$ cat config.mk
export PLATFORM = ihp-sg13g2
export DESIGN_NAME = mux_pipe_nto1
export DESIGN_NICKNAME = d
export VERILOG_FILES = /design/src/rtl/mux_pipe_nto1_pkg.sv /design/src/rtl/mux_pipe_nto1_skid_buf.sv /design/src/rtl/mux_pipe_nto1.sv
export SDC_FILE = /design/constraint.sdc
export NUM_CORES = 1
export LEC_CHECK = 0
export ABC_CLOCK_PERIOD_IN_PS = 900
export BUFFER_PORTS_ARGS = -buffer_cell sg13g2_buf_2
export CORE_UTILIZATION = 28
export CTS_BUF_LIST = sg13g2_buf_8
export CTS_CLUSTER_DIAMETER = 30
export DETAILED_ROUTE_END_ITERATION = 10
export GPL_TIMING_DRIVEN = 0
export SLEW_MARGIN = 20
export SYNTH_ARGS = -nofsm -noshare
export SYNTH_HDL_FRONTEND = slang
export SYNTH_SLANG_ARGS = --single-unit
$ cat constraint.sdc
create_clock -name Clk -period 0.9 [get_ports Clk]
set_clock_uncertainty 0.05 [all_clocks]
set_input_delay 0.18 -clock Clk [delete_from_list [all_inputs] [get_ports Clk]]
set_output_delay 0.18 -clock Clk [all_outputs]
set_load 0.05 [all_outputs]
$ cat src/rtl/mux_pipe_nto1_pkg.sv
// Shared definitions for mux_pipe_nto1: select-width rule, legal input-count bounds and skid buffer state encoding.
package mux_pipe_nto1_pkg;

    localparam int N_IN_MIN = 2;
    localparam int N_IN_MAX = 16;

    // The select port is never narrower than one bit, even for a 2-input mux.
    function automatic int sel_width(input int n);
        return (n <= 2) ? 1 : $clog2(n);
    endfunction

    // Encoded as {skid_valid, main_valid}; 2'b10 cannot be reached.
    typedef enum logic [1:0] {
        EMPTY = 2'b00,
        ONE   = 2'b01,
        TWO   = 2'b11
    } buf_state_e;

endpackage

$ cat src/rtl/mux_pipe_nto1_skid_buf.sv
// Two-entry (main + skid) register stage with valid/ready handshake and flush.
// Latency: 1 cycle from accept to out_vld_o when main is empty or draining.
// Backpressure: in_rdy_o is a direct flop bit (!skid_valid), no path from out_rdy_i.
module skid_buf
    import mux_pipe_nto1_pkg::*;
#(
    parameter int DW = 8
) (
    input  logic          clk_i,
    input  logic          rst_ni,
    input  logic [DW-1:0] in_dat_i,
    input  logic          in_vld_i,
    output logic          in_rdy_o,
    input  logic          flush_i,
    output logic [DW-1:0] out_dat_o,
    output logic          out_vld_o,
    input  logic          out_rdy_i
);

    buf_state_e    state_q;
    logic [DW-1:0] main_q;
    logic [DW-1:0] skid_q;

    always_ff @(posedge clk_i or negedge rst_ni) begin
        if (!rst_ni) begin
            state_q <= EMPTY;
            main_q  <= '0;
            skid_q  <= '0;
        end else if (flush_i) begin
            // Payload registers are left untouched; only the valid bits drop.
            state_q <= EMPTY;
        end else begin
            case (state_q)
                EMPTY: begin
                    if (in_vld_i) begin
                        main_q  <= in_dat_i;
                        state_q <= ONE;
                    end
                end
                ONE: begin
                    case ({in_vld_i, out_rdy_i})
                        2'b10: begin
                            skid_q  <= in_dat_i;
                            state_q <= TWO;
                        end
                        2'b01:   state_q <= EMPTY;
                        2'b11:   main_q  <= in_dat_i;
                        default: state_q <= ONE;
                    endcase
                end
                TWO: begin
                    if (out_rdy_i) begin
                        main_q  <= skid_q;
                        state_q <= ONE;
                    end
                end
                default: state_q <= EMPTY;
            endcase
        end
    end

    assign out_dat_o = main_q;
    assign out_vld_o = state_q[0];
    assign in_rdy_o  = ~state_q[1];

endmodule

$ cat src/rtl/mux_pipe_nto1.sv
// N_IN-to-1 select mux registered behind a 2-entry skid buffer; sel >= N_IN picks the last input.
// Latency: 1 cycle accept-to-output; full throughput with out_ready held high.
// Backpressure: in_ready drops once both entries hold beats. Optional MUX_PIPE_SEL_ERR_EN adds out_sel_err.
module mux_pipe_nto1
    import mux_pipe_nto1_pkg::*;
#(
    parameter int WIDTH = 32,
    parameter int N_IN  = 3,
    parameter int SEL_W = sel_width(N_IN)
) (
    input  logic                  Clk,
    input  logic                  Rst,
    input  logic [N_IN*WIDTH-1:0] in_data,
    input  logic [SEL_W-1:0]      sel,
    input  logic                  in_valid,
    output logic                  in_ready,
    input  logic                  flush,
    output logic [WIDTH-1:0]      out_data,
    output logic [SEL_W-1:0]      out_sel,
    output logic                  out_valid,
    input  logic                  out_ready
`ifdef MUX_PIPE_SEL_ERR_EN
    ,
    output logic                  out_sel_err
`endif
);

    logic [WIDTH-1:0] sel_dat;

    // Default to the last input so out-of-range selects fall through to it.
    always_comb begin
        sel_dat = in_data[(N_IN-1)*WIDTH +: WIDTH];
        for (int k = 0; k < N_IN - 1; k++) begin
            if (int'(sel) == k) begin
                sel_dat = in_data[k*WIDTH +: WIDTH];
            end
        end
    end

`ifdef MUX_PIPE_SEL_ERR_EN
    localparam int DW = WIDTH + SEL_W + 1;
    logic sel_err;
    assign sel_err = (int'(sel) >= N_IN);
`else
    localparam int DW = WIDTH + SEL_W;
`endif

    logic [DW-1:0] in_pay;
    logic [DW-1:0] out_pay;

`ifdef MUX_PIPE_SEL_ERR_EN
    assign in_pay = {sel_err, sel, sel_dat};
    assign {out_sel_err, out_sel, out_data} = out_pay;
`else
    assign in_pay = {sel, sel_dat};
    assign {out_sel, out_data} = out_pay;
`endif

    skid_buf #(
        .DW(DW)
    ) u_skid_buf (
        .clk_i    (Clk),
        .rst_ni   (Rst),
        .in_dat_i (in_pay),
        .in_vld_i (in_valid),
        .in_rdy_o (in_ready),
        .flush_i  (flush),
        .out_dat_o(out_pay),
        .out_vld_o(out_valid),
        .out_rdy_i(out_ready)
    );

endmodule

==> results of run 1 <==
[metal layers]
metal   vias up  part of all wire, %  track usage (%)
Metal5        -                    0                0
Metal4        0                  2.3            0.261
Metal3       50                   44             10.8
Metal2     1622                   54             16.9
Metal1     1838                    -                -
[sequential cells by signal, summed over array words and instances (netlist names)]
| name | flops |
|---|---|
| u_skid_buf.out_dat_o | 34 |
| u_skid_buf.skid_q | 34 |
| u_skid_buf.state_q | 2 |
[cells by family (layout without fill, tap and decap cells)]
kind of cell | Yosys count | count (layout) | synth area share (%)
AO/OA/AOI/OAI | 102 | 102 | 13.1
multiplexers | 66 | 66 | 17.0
buffers and inverters | 33 | 275 | 8.78
AND/OR/NAND/NOR | 110 | 110 | 12.6
flip-flops | 70 | 70 | 48.5
[how the worst min path moves through the flow]
stage / slack (ns) / endpoint / cells after the start
6_report: 0.04 / u_skid_buf.state_q[0] / 2
5_1_grt: 0.03 / u_skid_buf.state_q[0] / 2
4_1_cts: 0.03 / u_skid_buf.state_q[0] / 2
3_5_place_dp: 0.23 / u_skid_buf.skid_q[16] / 2
3_3_place_gp: 0.22 / u_skid_buf.skid_q[6] / 2
2_1_floorplan: 0.18 / u_skid_buf.state_q[0] / 1
[area by class of cell]
| cell class | count | area, um^2 | area share, % |
|---|---|---|---|
| Clock inverter | 15 | 81.6 | 0.772 |
| Timing Repair Buffer | 213 | 2700 | 25.5 |
| Sequential cell | 70 | 3430 | 32.5 |
| Buffer | 28 | 853 | 8.06 |
| Multi-Input combinational cell | 278 | 3100 | 29.3 |
| Inverter | 2 | 12.7 | 0.120 |
| Clock buffer | 17 | 401 | 3.79 |
[report_power, final]
group | switching (W) | internal [W] | total [W]
Clock | 0.000940 | 0.00142 | 0.00236
Combinational | 0.00114 | 0.000952 | 0.00209
Sequential | 0.000251 | 0.00507 | 0.00533
Total | 0.00233 | 0.00745 | 0.00978
[metrics by stage]
| stage | hold slack (ns) | TNS, ns | setup WS (ns) | total power, W | utilization (%) |
|---|---|---|---|---|---|
| finish | 0.0448 | -17.92 | -0.340 | 0.00978 | 43.1 |
| global route | 0.0255 | -22.58 | -0.385 | 0.0102 | 43.1 |
| CTS | 0.0253 | -15.20 | -0.266 | 0.00983 | 42.7 |
| detailed placement | 0.227 | -64.64 | -0.853 | 0.00726 | 36.2 |
| global placement | 0.221 | -40.07 | -0.460 | 0.00716 | 35.0 |
| floorplan | 0.183 | -7.65 | -0.132 | 0.00655 | - |
[cells in the mapped netlist]
| library cell | number |
|---|---|
| and2_1 | 3 |
| inv_1 | 2 |
| buf_8 | 10 |
| buf_16 | 4 |
| nand2b_1 | 34 |
| o21ai_1 | 97 |
| mux2_1 | 62 |
| or3_1 | 1 |
| dfrbpq_1 | 70 |
| buf_2 | 6 |
| a21oi_1 | 5 |
| nor2b_1 | 2 |
| mux2_2 | 4 |
| buf_4 | 8 |
| nor2_1 | 3 |
| nor4_2 | 1 |
| nor3_1 | 1 |
| buf_1 | 3 |
| nand2_1 | 65 |
[what timing repair did]
item / in CTS / in global routing
endpoints found under the hold margin: 0 / 0
cloned: 0 / 0
endpoints found under the setup margin: 97 / 91
gates resized for setup: 107 / 17
setup buffers: 32 / 7
pin swaps: 8 / 3
[layout by cell type (no fill, tap or decap)]
master    instances
buf_2           153
o21ai_1          97
dfrbpq_1         68
mux2_1           62
nand2_1          50
nand2b_1         34
buf_1            33
buf_8            32
buf_16           32
inv_1            16
nand2_2          15
buf_4             8
mux2_2            4
a21oi_1           3
a21oi_2           2
and2_1            2
nor2_2            2
dfrbpq_2          2
inv_2             1
and2_2            1
nor2_1            1
nor2b_2           1
nor2b_1           1
nor4_2            1
or3_1             1
nor3_1            1
==> run summary, run 1 <==
Starting Density = 28.8%
Final Critical Period = 1.24 ns
max-fanout violation count = 1
Placed Area = 8890 um^2
Pwr per Cell Area = 925 nW/um^2
routed vias/inst = 5.63
I/O Buffers = 136
wl on Metal2 = 10500 um
root buf cell = buf_8
Routed Antenna Nets = 0
HP Start = flush
Clk Latency, worst-skew pair = 0.23 ns
yosys warns = 1
Post-Syn Nets = 484
Final Hold Viols = 0
Pins Over Slew Limit = 0
CP Launch Type = register
Setup WS post-layout = -0.340 ns
Area contributors post-synth = dfrbpq_1, mux2_1, o21ai_1, nand2_1, nand2b_1
reg2reg setup slack = -0.34 ns
RR Endpoint = u_skid_buf.state_q[0]
largest net degree at the start of global routing = 17
detailed placer's ending HPWL = 15200 um
placed cell count = 556
sequential share of the synthesized area = 48.5%
Final Cycle Share = 138%
worst setup path endpoint = u_skid_buf.state_q[0]
clock tree sinks = 70
hold_buf cts = 0
post-synthesis average cell area = 18.6 um^2
WL Metal4 = 439 um
leakage power = 976 nW
CP max stage cell = dfrbpq_2
fin cells = 623
first-pass GRT wire length = 28300 um
initial DRC count = 171
vias in the first global route = 3860
die height = 194 um
WL/cell = 31.1 um
Remaining Overflow, GRT = 0
TritonCTS Buffers = 17
worst min-delay path class = in -> reg
Metal3 wire length = 8470 um
Distinct cells, synth = 19
Final GP Congestion = 0.569
Max Fclk = 806 MHz
Synth top area share = 48.5%
Synth Register Bits = 70
max_cap viols = 0
Worst Setup SP = u_skid_buf.state_q[1]
Most Frequent Cell on Critical Path = buf_1
antenna cell count = 0
slowest stage delay, CP = 0.20 ns
Max clock buf depth = 2
share of cells above drive strength 1 = 40.8%
net count reported at finish = 713
status = finished with violations
H-tree depth = 4
crit end category = register
fin area = 10600 um^2
critical path arrival = 1.30 ns
core area = 24500 um^2
Rows = 41
Worst path depth = 12
die area = 37600 um^2
CTS tree = built
Synth Instances = 381
failing checks = max-fanout violations, negative setup slack
Boundary Pins = 139
Yosys top cell by area = dfrbpq_1
WP buf/inv = 10
initial antenna violation count = 0
cell count of the worst reg-to-reg path = 12
CP max FO = 5
R2R Path Start = u_skid_buf.state_q[1]
routed wire length = 19400 um
Worst Path Required = 0.96 ns
# setup viols final = 70
Residual DRC = 0
Post-Syn Area = 7070 um^2
width of the die = 194 um
Synth-to-Final Area Change = 49.6%
CTS clk-pin slew, worst paths = 0.03 ns
critical setup path kind = reg -> reg
Tapcell Cnt = 0
Total GRT Usage = 6.84%
routed vias = 3510
Fillers = 1474
CP cell instances = nand2b_1, buf_1, buf_1, buf_1, buf_1, buf_1, buf_1, buf_1, buf_1, buf_2, buf_2, a21oi_2
slew margin rel. = 89.6%
CP delay by family, top = buffers and inverters
unrepaired setup endpoints after global routing = yes
DR pass1 iterations = 4
Slew @ Worst Pin = 0.261 ns
VDD IR-drop max = 0.0152 V
Note: power is estimated with default switching activity, not from simulation.
==> inputs of run 2 (changes only) <==
--- a/config.mk
+++ b/config.mk
@@ -7,11 +7,15 @@
 export LEC_CHECK = 0
 export ABC_CLOCK_PERIOD_IN_PS = 900
 export BUFFER_PORTS_ARGS = -buffer_cell sg13g2_buf_2
+export CELL_PAD_IN_SITES_DETAIL_PLACEMENT = 0
+export CELL_PAD_IN_SITES_GLOBAL_PLACEMENT = 1
 export CORE_UTILIZATION = 28
 export CTS_BUF_LIST = sg13g2_buf_8
 export CTS_CLUSTER_DIAMETER = 30
 export DETAILED_ROUTE_END_ITERATION = 10
 export GPL_TIMING_DRIVEN = 0
+export PLACE_DENSITY_LB_ADDON = 0.1
+export RECOVER_POWER = 50
 export SLEW_MARGIN = 20
 export SYNTH_ARGS = -nofsm -noshare
 export SYNTH_HDL_FRONTEND = slang
==> run 2 against run 1 <==
  * Non-clock buffer count fell by 14
  * Largest power group unchanged
  * First-iteration DRC count fell by 49%
  * Critical path depth fell by 4
  * Via count fell by 4.2%
  * Sequential power barely moved
  * Utilization fell by 0.72 points
  * Clock-buffer cell count did not move
  * Die area did not move
  * Sequential share of layout area rose by 0.55 points
  * Flip-flop and latch count did not move
  * Routed wire length fell by 2.3%
  * Final cell count fell by 2.2%
  * The flow still finishes with violations (max-fanout violations, negative setup slack)
==> run summary, run 2 (synthesized netlist as in run 1, its figures left out) <==
Comb pwr share = 21.0%
CP max stage cell = dfrbpq_2
antenna cell count = 0
leading cell types in the layout, fill and taps excluded = buf_2, o21ai_1, dfrbpq_1
# setup viols final = 69
Rows = 41
initial antenna violation count = 0
Boundary Pins = 139
fin cells = 609
clock power share = 24.5%
CP max FO = 8
net count reported at finish = 699
slowest stage delay, CP = 0.20 ns
DR pass1 iterations = 5
Routed Antenna Nets = 0
Final GP Congestion = 0.558
vias in the first global route = 3700
first-pass GRT wire length = 27200 um
critical path arrival = 1.19 ns
Final Hold Viols = 0
Final Cycle Share = 128%
fin area = 10400 um^2
initial DRC count = 88
Net Sw Frac = 23.7%
CTS clk-pin slew, worst paths = 0.03 ns
Residual DRC = 0
HP Start = flush
placed cell count = 556
H-tree depth = 4
routed wire length = 18900 um
commonest non-fill, non-tap cell in the layout = buf_2
crit end category = register
Remaining Overflow, GRT = 0
Int Power = 0.00744 W
Clk Latency, worst-skew pair = 0.23 ns
sequential share of power = 54.4%
max-fanout violation count = 1
core area = 24500 um^2
width of the die = 194 um
critical setup path kind = reg -> reg
worst min-delay path class = in -> reg
unrepaired setup endpoints after global routing = yes
slew margin rel. = 89.9%
WL/cell = 31.1 um
failing checks = max-fanout violations, negative setup slack
Psw = 0.00231 W
Fillers = 1503
routed vias = 3363
CP cell instances = nand2b_1, or3_1, buf_8, buf_16, buf_16, buf_16, buf_16, o21ai_1
Most Frequent Cell on Critical Path = buf_16
Pins Over Slew Limit = 0
Total GRT Usage = 6.67%
routed vias/inst = 5.52
Starting Density = 28.8%
VDD IR-drop max = 0.00606 V
Final Critical Period = 1.15 ns
CTS tree = built
die height = 194 um
status = finished with violations
register area = 3430 um^2
pre-CTS WS = -0.874 ns
R2R Path Start = u_skid_buf.state_q[1]
Setup WS post-layout = -0.249 ns
Worst Setup SP = u_skid_buf.state_q[1]
Max Fclk = 870 MHz
Worst Path Required = 0.94 ns
leakage power = 979 nW
Tapcell Cnt = 0
die area = 37600 um^2
Slew @ Worst Pin = 0.254 ns
largest net degree at the start of global routing = 17
root buf cell = buf_8
Max clock buf depth = 2
Pwr per Cell Area = 937 nW/um^2
max_cap viols = 0
I/O Buffers = 136
share of cells above drive strength 1 = 39.9%
CP Launch Type = register
area of the multi-input gates = 3090 um^2
detailed placer's ending HPWL = 14900 um
Placed Area = 8890 um^2
Synth-to-Final Area Change = 47.1%
TritonCTS Buffers = 17
clock tree sinks = 70
run 2: per-stage QoR:
step | setup TNS [ns] | hold slack (ns) | total power [W] | util [%]
2_1_floorplan | -7.65 | 0.183 | 0.00655 | -
3_3_place_gp | -46.37 | 0.221 | 0.00718 | 35.0
3_5_place_dp | -54.66 | 0.225 | 0.00724 | 36.2
4_1_cts | -14.19 | 0.0271 | 0.00977 | 41.6
5_1_grt | -18.66 | 0.0182 | 0.0101 | 42.4
6_report | -14.11 | 0.0441 | 0.00975 | 42.4
run 2: cell type report:
| type | instances | share of cell area (%) |
|---|---|---|
| Sequential cell | 70 | 33.0 |
| Clock inverter | 15 | 0.785 |
| Clock buffer | 17 | 3.86 |
| Inverter | 2 | 0.105 |
| Buffer | 29 | 8.43 |
| Multi-Input combinational cell | 278 | 29.7 |
| Timing Repair Buffer | 198 | 24.1 |
run 2: routing by layer:
metal / wire length (um) / track usage, % / vias up / part of all wire, %
Metal4: 81 / 0 / 0 / 0.43
Metal3: 8880 / 11.5 / 23 / 47
Metal2: 9960 / 15.5 / 1523 / 53
Metal5: 0 / 0 / - / 0
Metal1: - / - / 1817 / -
run 2: worst paths after layout:
path | to | slack (ns) | cells past startpoint
max | u_skid_buf.skid_q[3] | -0.25 | 8
min | u_skid_buf.state_q[0] | 0.04 | 2
max reg2reg | u_skid_buf.skid_q[3] | -0.25 | 8
min reg2reg | u_skid_buf.skid_q[5] | 0.23 | 2
max in group asynchronous | u_skid_buf.out_dat_o[5] | 0.03 | 4
min in group asynchronous | u_skid_buf.skid_q[3] | 0.28 | 2
run 2: what timing repair did:
item,in CTS,in global routing
pin swaps,8,0
endpoints found under the setup margin,77,77
resized for setup,83,22
setup buffers,17,7
hold buffers,0,0
run 2: power by group through the flow:
stage | Clock, W | Combinational [W] | Sequential, W
floorplan | 0 | 0.000718 | 0.00583
global placement | 0 | 0.00185 | 0.00533
detailed placement | 0 | 0.00190 | 0.00534
CTS | 0.00242 | 0.00204 | 0.00531
global route | 0.00258 | 0.00220 | 0.00536
finish | 0.00239 | 0.00205 | 0.00530
run 2: worst max-delay path: cells and delay by family (launching register included):
family                 cells  cell delay, ns
flip-flops                 1            0.20
AO/OA/AOI/OAI              1            0.10
buffers and inverters      5            0.38
AND/OR/NAND/NOR            2            0.28
